==> src/rtl/server_op5_out.sv <==
// server_op5_out: drain stage behind the op5 server input filter.
//
// Pops beats from the filter's fall-through packet FIFO and re-emits them on
// an AXI4-Stream master through one output register with full backpressure.
// On beat 1 of every packet the UDP source and destination ports are swapped
// (when SWAP_EN=1), which turns the request into a server reply.
//
// Ports:
//   axis_aclk, axis_resetn   clock, asynchronous active-low reset
//   i_pkt_fifo_empty_4       upstream FIFO empty flag
//   o_pkt_fifo_rd_en_4       upstream FIFO pop strobe (combinational)
//   i_t*_fifo_4              FIFO head beat (valid whenever empty=0)
//   m_axis_*                 AXI4-Stream master output
//   o_pkt_cnt, o_beat_cnt    packets / beats accepted downstream (wrapping)
//   o_busy                   high while a packet is part-way through
module server_op5_out #(
    parameter int unsigned C_M_AXIS_DATA_WIDTH  = 256,
    parameter int unsigned C_M_AXIS_TUSER_WIDTH = 128,
    parameter bit          SWAP_EN              = 1'b1
) (
    input  logic                                 axis_aclk,
    input  logic                                 axis_resetn,
    input  logic                                 i_pkt_fifo_empty_4,
    output logic                                 o_pkt_fifo_rd_en_4,
    input  logic [C_M_AXIS_DATA_WIDTH-1:0]       i_tdata_fifo_4,
    input  logic [C_M_AXIS_TUSER_WIDTH-1:0]      i_tuser_fifo_4,
    input  logic [C_M_AXIS_DATA_WIDTH/8-1:0]     i_tkeep_fifo_4,
    input  logic                                 i_tlast_fifo_4,
    output logic [C_M_AXIS_DATA_WIDTH-1:0]       m_axis_tdata,
    output logic [C_M_AXIS_DATA_WIDTH/8-1:0]     m_axis_tkeep,
    output logic [C_M_AXIS_TUSER_WIDTH-1:0]      m_axis_tuser,
    output logic                                 m_axis_tvalid,
    input  logic                                 m_axis_tready,
    output logic                                 m_axis_tlast,
    output logic [31:0]                          o_pkt_cnt,
    output logic [31:0]                          o_beat_cnt,
    output logic                                 o_busy
);

    localparam int unsigned KeepWidth = C_M_AXIS_DATA_WIDTH / 8;

    typedef enum logic [1:0] {StHdr, StPort, StBody} state_e;

    state_e                            state_q, state_d;
    logic                              pop;
    logic                              accept;
    logic [C_M_AXIS_DATA_WIDTH-1:0]    tdata_mod;

    logic [C_M_AXIS_DATA_WIDTH-1:0]    tdata_q;
    logic [C_M_AXIS_TUSER_WIDTH-1:0]   tuser_q;
    logic [KeepWidth-1:0]              tkeep_q;
    logic                              tlast_q;
    logic                              tvalid_q;
    logic [31:0]                       pkt_cnt_q;
    logic [31:0]                       beat_cnt_q;

    // Pop whenever the output register is empty or being drained this cycle.
    assign pop    = !i_pkt_fifo_empty_4 && (!tvalid_q || m_axis_tready);
    assign accept = tvalid_q && m_axis_tready;

    // FSM: state register
    always_ff @(posedge axis_aclk or negedge axis_resetn) begin
        if (!axis_resetn) begin
            state_q <= StHdr;
        end else begin
            state_q <= state_d;
        end
    end

    // FSM: next state, advancing only on a pop so underruns simply hold
    always_comb begin
        state_d = state_q;
        if (pop) begin
            case (state_q)
                StHdr:   state_d = i_tlast_fifo_4 ? StHdr : StPort;
                StPort:  state_d = i_tlast_fifo_4 ? StHdr : StBody;
                StBody:  state_d = i_tlast_fifo_4 ? StHdr : StBody;
                default: state_d = StHdr;
            endcase
        end
    end

    // FSM: outputs
    always_comb begin
        o_pkt_fifo_rd_en_4 = pop;
        o_busy             = (state_q != StHdr);
        tdata_mod          = i_tdata_fifo_4;
        // Beat 1 carries the UDP header ports: src at [63:48], dst at [47:32].
        if (SWAP_EN && (state_q == StPort)) begin
            tdata_mod[47:32] = i_tdata_fifo_4[63:48];
            tdata_mod[63:48] = i_tdata_fifo_4[47:32];
        end
    end

    // Output register: a pop overwrites the current beat even if it is being
    // accepted in the same cycle, giving 1 beat/cycle with no bubble.
    always_ff @(posedge axis_aclk or negedge axis_resetn) begin
        if (!axis_resetn) begin
            tdata_q  <= '0;
            tuser_q  <= '0;
            tkeep_q  <= '0;
            tlast_q  <= 1'b0;
            tvalid_q <= 1'b0;
        end else if (pop) begin
            tdata_q  <= tdata_mod;
            tuser_q  <= i_tuser_fifo_4;
            tkeep_q  <= i_tkeep_fifo_4;
            tlast_q  <= i_tlast_fifo_4;
            tvalid_q <= 1'b1;
        end else if (m_axis_tready) begin
            tvalid_q <= 1'b0;
        end
    end

    // Statistics, counted on the downstream handshake; wrap naturally.
    always_ff @(posedge axis_aclk or negedge axis_resetn) begin
        if (!axis_resetn) begin
            pkt_cnt_q  <= '0;
            beat_cnt_q <= '0;
        end else if (accept) begin
            beat_cnt_q <= beat_cnt_q + 32'd1;
            if (tlast_q) begin
                pkt_cnt_q <= pkt_cnt_q + 32'd1;
            end
        end
    end

    assign m_axis_tdata  = tdata_q;
    assign m_axis_tuser  = tuser_q;
    assign m_axis_tkeep  = tkeep_q;
    assign m_axis_tlast  = tlast_q;
    assign m_axis_tvalid = tvalid_q;
    assign o_pkt_cnt     = pkt_cnt_q;
    assign o_beat_cnt    = beat_cnt_q;

endmodule

==> config.mk <==
export PLATFORM = asap7
export DESIGN_NAME = server_op5_out
export DESIGN_NICKNAME = d
export VERILOG_FILES = /design/src/rtl/server_op5_out.sv
export SDC_FILE = /design/constraint.sdc
export NUM_CORES = 1
export LEC_CHECK = 0
export BUFFER_PORTS_ARGS = -buffer_cell BUFx2_ASAP7_75t_R
export CORE_AREA = 1 1 29.8 30
export CORNER = WC
export CTS_CLUSTER_SIZE = 12
export DETAILED_ROUTE_END_ITERATION = 7
export DIE_AREA = 0 0 30.8 31
export MAX_ROUTING_LAYER = M5
export PLACE_DENSITY = 0.61
export SETUP_SLACK_MARGIN = 30.0
export SYNTH_ARGS = -nofsm -noshare
export SYNTH_HDL_FRONTEND = slang
export SYNTH_SLANG_ARGS = --single-unit
==> constraint.sdc <==
# times in ps, capacitances in fF
create_clock -name axis_aclk -period 520 [get_ports axis_aclk]
set_input_delay 104 -clock axis_aclk [delete_from_list [all_inputs] [get_ports axis_aclk]]
set_output_delay 104 -clock axis_aclk [all_outputs]
set_load 1 [all_outputs]
# [Word-level counts from Yosys, hierarchy flattened]
# Cells that the tools add are included.
[classes] addsub=2 eq_ne=2 muxes=6 reduce_logical=10
[ops] op="adder 32 x 1 -> 32 bit (second input constant)" n=2
[ops] op="2-to-1 mux 32 bit" n=1
[ops] op="case mux 2 bit (2 select lines)" n=1
[ops] op="nonzero test 2 bit" n=2
[ops] op="2-to-1 mux 1 bit" n=3
[ops] op="equality test 2 x 1 -> 1 bit (second input constant)" n=1
[ops] op="equality test 2 bit (second input constant)" n=1
[ops] op="logical AND 1 bit" n=2
[ops] op="zero test 1 bit" n=2
[ops] op="zero test 2 bit" n=1
[ops] op="2-to-1 mux 2 bit" n=1
[ops] op="AND reduction 2 bit" n=1
[ops] op="OR reduction 2 bit" n=1
[ops] op="logical OR 1 bit" n=1
[word_totals] reg_bits=484 output_inout_bits=484 word_cells=28

# [Depth between registers and ports, before layout]
# Gate-level depths: netlist of the first run.
[depth] word_depth=4 depth_mapped=8

# [Worst setup path after synthesis of the first run]
# No wires, ideal clock.
[synth_timing] kind="reg2reg" start="register pkt_cnt_q[7], in the netlist o_pkt_cnt[7]" end="register pkt_cnt_q[18], in the netlist o_pkt_cnt[18]" setup_time_ps=34.2 arrival_time_ps=445.8 setup_slack_ps=40.0 stages_incl_launch_ff=7 period_less_slack_ps=480.0 cell_sequence="DFFASRHQNx1 -> OR4x1 -> OR4x1 -> OR4x2 -> BUFx3 -> OR4x1 -> XNOR2x2"
[synth_via] elab_chain_len=1
[synth_rtl] element="start: declaration" line="54" text="logic [31:0] pkt_cnt_q;"
[synth_rtl] element="start signal: assignment" line="123" text="pkt_cnt_q <= pkt_cnt_q + 32'd1;"
[synth_rtl] element="adder 32 x 1 -> 32 bit" line="123"
# No other way between the ends.
# A chain may end at the register's enable or synchronous reset.

# [Final worst setup path of the first run]
[layout_timing] start="register tvalid_q, in the netlist m_axis_tvalid" end="register tdata_q[255], in the netlist m_axis_tdata[255]"
[layout_via] elab_chain_len=3
[layout_rtl] element="start: declaration" line="53" text="logic tvalid_q;"
[layout_rtl] element="start signal: assignment" line="103" text="tvalid_q <= 1'b0;"
[layout_rtl] element="start signal: assignment" line="109" text="tvalid_q <= 1'b1;"
[layout_rtl] element="start signal: assignment" line="111" text="tvalid_q <= 1'b0;"
[layout_rtl] element="zero test 1 bit" line="58" text="assign pop = !i_pkt_fifo_empty_4 && (!tvalid_q || m_axis_tready);"
[layout_rtl] element="logical OR 1 bit" line="58"
[layout_rtl] element="logical AND 1 bit" line="58"
[layout_rtl] element="end signal: assignment" line="105" text="tdata_q <= tdata_mod;"
[layout_rtl] element="end: declaration" line="49" text="logic [C_M_AXIS_DATA_WIDTH-1:0] tdata_q;"
# No other way between the ends.

==> results.md, run 1 <==
- Result of the run: finished, final reports clean
- GRT Overall Usage: between 10% and 20%
- Final Setup Violations: 0
- GR Util M3: between 20% and 30%
- Final period util: 92.9%
- Synth Register Bits: 484
- H-tree levels: 2
- Largest net degree at the start of global routing: a little under 60
- GRT M2 Usage: 24.6%
- CTS tree: built
- Die height: 31 µm
- IO Pins: just over 900
- Row Count: 107
- Netlist cell types: 26
- Cell taking the most area after synthesis: DFFASRHQNx1
- Global-route wire length before repair: around 14000 µm
- Routability cong.: 0.682
- Via density: 6.31
- Mean Syn Cell Area: ~0.15 µm²
- TritonCTS Buffers: 46
- Worst setup SP type: flip-flop
- Antenna Nets Post-Route: 0
- Nets: roughly 4k
- CTS root buf: BUFx8
- Most frequent cells after synthesis: INVx1 (502), DFFASRHQNx1 (484), AND2x2 (390), AO21x1 (388), BUFx2 (101)
- Clock buffer depth: 3
- Worst-Margin Slew: around 170 ps
- RSZ-0062 raised after global routing: true
- Ys Warns: 1
- Placed Cells: 3759
- Data required, critical path: between 600 and 700 ps
- Starting density of the core: a little under two fifths
- PwrDens: 5520 nW/µm²
- Yosys top cell area share: between 50% and 60%
- Slew Viols, Final: 0
- Finished Layout Cells: between 3k and 4k
- Number of fill cells: approximately 4.6k
- Endpoint type of the worst setup path: flip-flop
- Drt first pass iters: 5
- FFs w/ async S/R, synth: 100%
- Setup slack after layout: roughly 37 ps
- Clock transition at path regs: roughly 17 ps
- Full die area: ~950 µm²
- M4 Use GR: around 6%
- Routed wire per std cell: 2.46 µm
- VDD IR-drop max: just under 3 mV
- Post-DP HPWL: approximately 7400 µm
- Clk_skew: 14.8 ps
- Post-synthesis sequential area ratio: a little under 60%
- F_max: around 2100 MHz
- GR peak layer: M2
- Mapped Cells: around 2.1k
- First DRT Iteration DRCs: roughly 600
- Area delta synth->final: 36.0%
- Total core area: roughly 830 µm²
- Max_slew headroom: roughly half
- Top-count cell post-synth: INVx1
- Worst skew pair latency: 138 ps
- FF-to-FF setup slack: ~37 ps
- Worst-path maximum fanout: 49
- Final non-filler cell area: between 400 and 500 µm²
- Total negative slack: 0 ps
- Die Wd: between 30 and 40 µm
- Global route total overflow: 0
- Pre-CTS WS: between 30 and 40 ps
- DRC viols: 0
- Worst Path Arrival: 580 ps
- Share of cells above drive strength 1: approximately 43%
- Synthesized area: 312 µm²
- Area post-placement: about 410 µm²
- Most used DFF post-synth: DFFASRHQNx1
- Antenna diode count: 0
- Post-layout min period: roughly 480 ps
- Max Cap Violations: 0
- Worst hold path type: in2reg
- Setup CP Type: reg2reg
- Sink Count: between 400 and 500
- Synth area leaders: DFFASRHQNx1 (59%), AND2x2 (11%), AO21x1 (11%)
- Leakage: roughly 4.1 µW
- Routed via count: 24.2k
- Hold Fails Final Rpt: 0
- Vias in the first global route: 21.7k
- Final wirelength: 9440 µm
- Port bufs: 904
## report_power, final
part | switching [µW] | total [µW] | internal [µW]
sequential | 55.4 | 922 | 866
clock | 320 | 799 | 479
combinational | 312 | 618 | 304
total | 687 | 2340 | 1650
## per-layer routing
layer	wire length, µm	vias to the layer above	part of all wire, %
M7	0	-	0
M3	4120	1827	44
M4	1260	635	13
M1	-	8788	-
M2	3230	12900	34
M5	819	0	8.7
M6	0	0	0
## path summary, 6_finish.rpt
check | start | endpoint | cells past startpoint
worst min-delay path | m_axis_tready | m_axis_tvalid$_DFFE_PN0P_ | 3
worst max-delay path | m_axis_tvalid$_DFFE_PN0P_ | m_axis_tdata[255]$_DFFE_PN0P_ | 6
min in group asynchronous | axis_resetn | o_pkt_cnt[20]$_DFFE_PN0P_ | 3
worst max register to register | m_axis_tvalid$_DFFE_PN0P_ | m_axis_tdata[255]$_DFFE_PN0P_ | 6
worst min register to register | m_axis_tdata[56]$_DFFE_PN0P_ | m_axis_tdata[56]$_DFFE_PN0P_ | 1
max in group asynchronous | axis_resetn | m_axis_tdata[14]$_DFFE_PN0P_ | 4
## registers in the layout, summed over array words and instances, names as in the netlist
signal and cells:
o_beat_cnt 32, state_q 2, o_pkt_cnt 32, m_axis_tvalid 1
m_axis_tkeep 32, m_axis_tdata 256, m_axis_tlast 1, m_axis_tuser 128
## cell families (layout without fill, tap and decap cells)
| group | after synthesis | after routing | synth area share [%] |
|---|---|---|---|
| compound gates | 458 | 458 | 13.5 |
| simple gates | 523 | 523 | 15.0 |
| flops | 484 | 484 | 58.9 |
| xor+xnor | 60 | 60 | 3.12 |
| other cells | 1 | 484 | 0.0140 |
| buf+inv | 606 | 1556 | 9.50 |
## placed cells by master, fill, tap and decap left out, drive strengths merged, types with 5 or more instances in the layout
cell type,count
AND2,390
AO21,388
AOI21,32
BUF,1051
DFFASRHQN,484
INV,504
NAND2,35
NOR2,9
OA211,32
OAI21,5
OR2,11
OR3,33
OR4,29
OR5,14
TIEHI,484
XNOR2,60
## what timing repair did
item	in CTS	in global routing
setup buffers	4	12
pin swaps	2	5
gates cloned	2	0
hold buffers	6	0
endpoints found under the hold margin	43	0
resized for setup	3	12
endpoints found under the setup margin	5	200
## through the flow
| step | util [%] | hold slack (ps) | total power (µW) |
|---|---|---|---|
| 2_1_floorplan | - | 75.8 | 1270 |
| 3_3_place_gp | 49.0 | 84.1 | 1540 |
| 3_5_place_dp | 49.0 | 83.6 | 1550 |
| 4_1_cts | 50.9 | 4.12 | 2350 |
| 5_1_grt | 51.1 | 5.32 | 2420 |
| 6_report | 51.1 | 17.4 | 2340 |
## worst max-delay path, cell delays in order (launching register included)
cell         delay [ps]
DFFASRHQNx1          97
INVx2                20
AO21x2               43
BUFx2                46
BUFx6f               69
BUFx4               106
AO21x1               46
## area by class of cell
type                       instances  area (µm²)  area share [%]
clock inverter                     1       0.321          0.0756
clock buffer                      49        15.0            3.53
timing repair buffer            1002        75.5            17.8
multi-input combinational       1041        98.6            23.3
sequential                       484         183            43.3
inverter                         503        22.1            5.21
tie                              484        21.2            4.99
tap                              268        7.81            1.84
timing repair inverter             1      0.0875          0.0206
Note: power is estimated with default switching activity, not from simulation.
==> inputs of run 2 (changes only) <==
- CELL_PAD_IN_SITES_DETAIL_PLACEMENT: unset -> 0
- CELL_PAD_IN_SITES_GLOBAL_PLACEMENT: unset -> 1
- CORE_AREA: 1 1 29.8 30 -> 1 1 29.9 30.1
- DIE_AREA: 0 0 30.8 31 -> 0 0 30.9 31.1
- PLACE_DENSITY: 0.61 -> 0.76
==> run 2 against run 1 <==
Compared with the run above: worst setup slack got worse by 2.9 ps; clock power barely moved; first-iteration DRC count fell by 18%; non-clock buffer count fell by 9; sequential cell count did not move; maximum frequency fell by 0.60%; cell area fell by 0.23%; combinational power fell by 1%; count of clock-buffer cells in the layout did not move; utilization fell by 0.31 points; worst hold slack got worse by 2.0 ps; largest power group unchanged.
==> results.md, run 2 (synthesis results as in run 1) <==
- Result of the run: finished, final reports clean
- CTS root buf: BUFx8
- Global-route wire length before repair: 13400 µm
- Largest net degree at the start of global routing: 82
- Endpoint type of the worst setup path: primary output
- IO Pins: between 900 and 1k
- Starting density of the core: between 30% and 40%
- DRC viols: 0
- Final non-filler cell area: between 400 and 500 µm²
- Worst hold path type: in2reg
- Max reg flops: between 200 and 300
- Clock transition at path regs: around 18 ps
- H-tree levels: 2
- Total core area: 833 µm²
- Worst-Margin Slew: 219 ps
- Share of cells above drive strength 1: a little over two fifths
- Max Cap Violations: 0
- Worst Path Arrival: between 300 and 400 ps
- Port bufs: about 900
- Max_slew headroom: 31.6%
- CTS tree: built
- Clock buffer depth: 3
- Area post-placement: about 400 µm²
- First DRT Iteration DRCs: 484
- Pre-CTS WS: between 20 and 25 ps
- Drt first pass iters: 4
- Vias in the first global route: 21.7k
- Final period util: 93.4%
- WHS: approximately 15 ps
- Leakage: 4.09 µW
- TritonCTS Buffers: 46
- Setup slack after layout: 34.2 ps
- Area delta synth->final: 35.7%
- Worst-path maximum fanout: 4
- Global route total overflow: 0
- Commonest non-fill, non-tap cell in the layout: BUFx2
- Total negative slack: 0 ps
- Setup CP Type: reg2out
- Post-DP HPWL: approximately 7300 µm
- Die Wd: 30.9 µm
- Hold Fails Final Rpt: 0
- GRT Overall Usage: 14.8%
- Fin util: approximately 51%
- F_max: between 2000 and 2500 MHz
- Full die area: 961 µm²
- Die height: between 30 and 40 µm
- Final wirelength: 9380 µm
- Row Count: between 100 and 150
- PwrDens: roughly 5500 nW/µm²
- Most frequent cells in the layout: BUFx2 (957), INVx1 (501), DFFASRHQNx1 (484), TIEHIx1 (484), AND2x2 (390)
- Worst skew pair latency: roughly 140 ps
- Via density: 6.35
- Antenna diode count: 0
- Nets: slightly below 4k
- Antenna Nets Post-Route: 0
- Routed wire per std cell: 2.45 µm
- Data required, critical path: between 400 and 500 ps
- Routed via count: 24.3k
- Clk_skew: roughly 16 ps
- RSZ-0062 raised after global routing: true
- VDD IR-drop max: about 2.3 mV
- Sink Count: roughly 480
- Slew Viols, Final: 0
- Post-layout min period: between 400 and 500 ps
- Worst setup SP type: flip-flop
- Routability cong.: ~0.67
- Final Setup Violations: 0
## run 2: changes by cell type in the layout (fill, tap and decap cells not counted), moves of 2 or more
cell and delta:
BUFx12f -2, BUFx6f -4, BUFx8 +2, BUFx2 -3
BUFx4 -2
## run 2: worst max-delay path, stage by stage, from the launching register on
cell and delay [ps]:
DFFASRHQNx1 102, INVx2 20, AO21x2 44, INVx5 16
BUFx16f 31, BUFx6f 25
## run 2: per-stage QoR
| stage | power, µW | cells |
|---|---|---|
| CTS | 2350 | 3811 |
| floorplan | 1270 | 2615 |
| global route | 2420 | 3824 |
| global placement | 1540 | 3745 |
| finish | 2340 | 3824 |
| detailed placement | 1540 | 3745 |
## run 2: per-layer routing
metal / vias to the layer above / global-route usage, % / routed length (µm)
M5: 0 / 4.85 / 752
M1: 8773 / - / -
M7: - / - / 0
M6: 0 / - / 0
M2: 13000 / 24.5 / 3240
M3: 1845 / 21.1 / 4090
M4: 620 / 5.90 / 1300
## run 2: final timing paths
kind                                         startpoint                             to  slack, ps  cells past startpoint
setup / recovery              m_axis_tvalid$_DFFE_PN0P_             o_pkt_fifo_rd_en_4         34                      5
hold / removal                           i_tlast_fifo_4         state_q[1]$_DFFE_PN0P_         15                      3
setup reg to reg              o_beat_cnt[9]$_DFFE_PN0P_     o_beat_cnt[31]$_DFFE_PN0P_         34                      5
hold reg to reg            m_axis_tdata[54]$_DFFE_PN0P_   m_axis_tdata[54]$_DFFE_PN0P_         84                      1
max in group asynchronous                   axis_resetn  m_axis_tdata[120]$_DFFE_PN0P_        286                      4
min in group asynchronous                   axis_resetn      o_pkt_cnt[26]$_DFFE_PN0P_         17                      3
## run 2: where the power goes
group | switching [µW] | internal [µW] | leakage (µW) | total (µW)
sequential | 56.3 | 866 | 1.15 | 923
combinational | 308 | 301 | 2.62 | 612
clock | 321 | 479 | 0.330 | 801
## run 2: timing repair
item	CTS	global route
setup buffers	7	12
hold buffers	7	0
endpoints found under the hold margin	46	0
cloned	2	1
gates resized for setup	8	7
pin swaps	2	8
endpoints found under the setup margin	4	76
## run 2: area by class of cell
cell class | instances | area (µm²)
Clock buffer | 49 | 15.0
Tap cell | 268 | 7.81
Fill cell | 4598 | 410
Timing Repair Buffer | 993 | 74.5
Clock inverter | 1 | 0.321
Tie cell | 484 | 21.2
Inverter | 503 | 22.1
Multi-Input combinational cell | 1042 | 98.7
Sequential cell | 484 | 183
==> inputs of run 3 (changes only) <==
- BUFFER_PORTS_ARGS: -buffer_cell BUFx2_ASAP7_75t_R -> unset
- CORE_AREA: 1 1 29.9 30.1 -> 1 1 30.4 30.6
- DIE_AREA: 0 0 30.9 31.1 -> 0 0 31.4 31.6
- DONT_BUFFER_PORTS: unset -> 1
- PLACE_DENSITY: 0.76 -> 0.6
==> run 3 against run 2 <==
Compared with the run above: clock skew shrank 2.5 ps; non-clock buffer count shrank 480; register-to-register slack lost 2 ps; worst setup slack lost 1.9 ps; count of clock-buffer cells in the layout is the same; critical path depth grew 1; worst hold slack gained 2.6 ps; maximum frequency shrank 0.38%; die area grew 3.3%; power shrank 5.1%; cell area shrank 8.3%; global-route usage shrank 0.67 points; critical endpoint is now m_axis_tdata[240]$_DFFE_PN0P_; largest cell class unchanged.
==> results.md, run 3 (synthesis results as in run 1) <==
- Result of the run: finished, final reports clean
- Leakage: ~3.6 µW
- Setup crit end: m_axis_tdata[240]$_DFFE_PN0P_
- Post-DP HPWL: 6900 µm
- Hold Fails Final Rpt: 0
- Routed via count: about 23k
- GRT M2 Usage: 21.8%
- RSZ-0062 raised after global routing: true
- Placed Cells: around 2.8k
- Die Wd: roughly 31 µm
- Routed wire per std cell: between 2 and 3 µm
- Setup slack after layout: between 30 and 40 ps
- Drt first pass iters: 6
- Hold wc startpoint: i_tdata_fifo_4[234]
- Clk_skew: 13.5 ps
- GR Util M3: between 20% and 30%
- First DRT Iteration DRCs: 460
- Area delta synth->final: 24.5%
- GR peak layer: M2
- Max reg flops: between 200 and 300
- Worst-path maximum fanout: 38
- CTS tree: built
- Pre-CTS WS: about 14 ps
- Commonest non-fill, non-tap cell in the layout: INVx1
- Global-route wire length before repair: roughly 13000 µm
- DR WL M3: ~4200 µm
- Final period util: a little over nine tenths
- Worst setup SP type: flip-flop
- GRT Overall Usage: between 10 and 15%
- Routability cong.: between 0.6 and 0.7
- Sink Count: around 480
- Final wirelength: about 9300 µm
- Endpoint type of the worst setup path: flip-flop
- Port bufs: 0
- Die height: about 32 µm
- CP startpoint: m_axis_tvalid$_DFFE_PN0P_
- Most frequent cells in the layout: INVx1 (501), DFFASRHQNx1 (484), TIEHIx1 (484), BUFx2 (482), AND2x2 (390)
- FF-to-FF setup slack: between 30 and 40 ps
- Worst hold path type: in2reg
- Worst-Margin Slew: 226 ps
- M4 routed WL: between 1000 and 1500 µm
- Global route total overflow: 0
- Final Setup Violations: 0
- Total negative slack: 0 ps
- Starting density of the core: between 30% and 40%
- CTS root buf: BUFx8
- Antenna diode count: 0
- H-tree levels: 2
- Finished Layout Cells: approximately 3.3k
- Share of cells above drive strength 1: roughly a third
- Row Count: 109
- TritonCTS Buffers: 46
- IO Pins: 905
- Worst skew pair latency: between 100 and 150 ps
- Post-layout min period: between 400 and 500 ps
- Max_slew headroom: between 20 and 30%
- PwrDens: approximately 5700 nW/µm²
- Max Cap Violations: 0
- VDD IR-drop max: 2.47 mV
- Largest net degree at the start of global routing: between 80 and 90
- Vias in the first global route: 20.7k
- F_max: around 2100 MHz
- Full die area: between 900 and 1000 µm²
- Data required, critical path: 619 ps
- Worst r2r src: m_axis_tvalid$_DFFE_PN0P_
- Clock transition at path regs: 18 ps
- Nets: between 3k and 4k
- Routed length on M2: ~3000 µm
- WHS: 18.0 ps
- Reg2Reg Depth: 6
- Antenna Nets Post-Route: 0
- DRC viols: 0
- Setup CP Type: reg2reg
- Worst R2R End: m_axis_tdata[240]$_DFFE_PN0P_
- Via density: 6.77
- M4 Use GR: roughly 6.0%
- Total core area: 863 µm²
- Number of fill cells: roughly 4.4k
- Worst Path Arrival: between 500 and 600 ps
- Clock buffer depth: 3
- Slew Viols, Final: 0
## run 3: cell count changes in the layout (fill, tap and decap cells not counted), moves of 2 or more
cell    change
BUFx2     -475
BUFx3       -5
BUFx4       +4
BUFx4f      +2
BUFx6f      -8
## run 3: layout make-up
cell class,instances,area [µm²],share of cell area (%)
clock buffer,49,15.0,3.86
clock inverter,1,0.321,0.0826
inverter,503,22.1,5.69
multi-input combinational,1041,98.6,25.4
sequential,484,183,47.3
tap,273,7.96,2.05
tie,484,21.2,5.45
timing repair buffer,513,39.5,10.2
timing repair inverter,1,0.0875,0.0225
## run 3: layer usage
layer	share of wire, %	vias up
M6	0	0
M1	-	7809
M7	0	-
M4	14	636
M2	32	12300
M5	8.5	0
M3	45	1913
## run 3: how the worst min path moves through the flow
| stage | endpoint | slack (ps) | cells after the start |
|---|---|---|---|
| after floorplan | m_axis_tdata[0]$_DFFE_PN0P_ | 76 | 0 |
| after global routing | m_axis_tdata[225]$_DFFE_PN0P_ | 5 | 3 |
| final | m_axis_tdata[234]$_DFFE_PN0P_ | 18 | 3 |
| after global placement | m_axis_tdata[56]$_DFFE_PN0P_ | 84 | 1 |
| after detailed placement | m_axis_tdata[50]$_DFFE_PN0P_ | 84 | 1 |
| after CTS | m_axis_tdata[225]$_DFFE_PN0P_ | 4 | 3 |
## run 3: critical path, cell delays in order (launching register included)
cell	delay, ps
DFFASRHQNx1	98
INVx2	30
AO21x2	48
BUFx2	36
BUFx6f	51
BUFx4	109
AO21x1	51
## run 3: metrics by stage
step	instance area, µm²	power, µW	utilization, %
after global placement	338	1370	39.2
after detailed placement	338	1370	39.2
after global routing	388	2300	45.0
after floorplan	333	1270	-
final	388	2220	45.0
after CTS	387	2230	44.8
## run 3: power by group
group / internal, µW / switching [µW]
logic: 204 / 283
registers: 866 / 57.0
clock network: 479 / 323
## run 3: what timing repair did
| action | in CTS | in global routing |
|---|---|---|
| endpoints found under the setup margin | 60 | 339 |
| hold buffers | 436 | 0 |
| setup buffers | 8 | 14 |
| cloned | 1 | 3 |
| hold endpoints to repair | 480 | 0 |
| pin swaps | 3 | 7 |
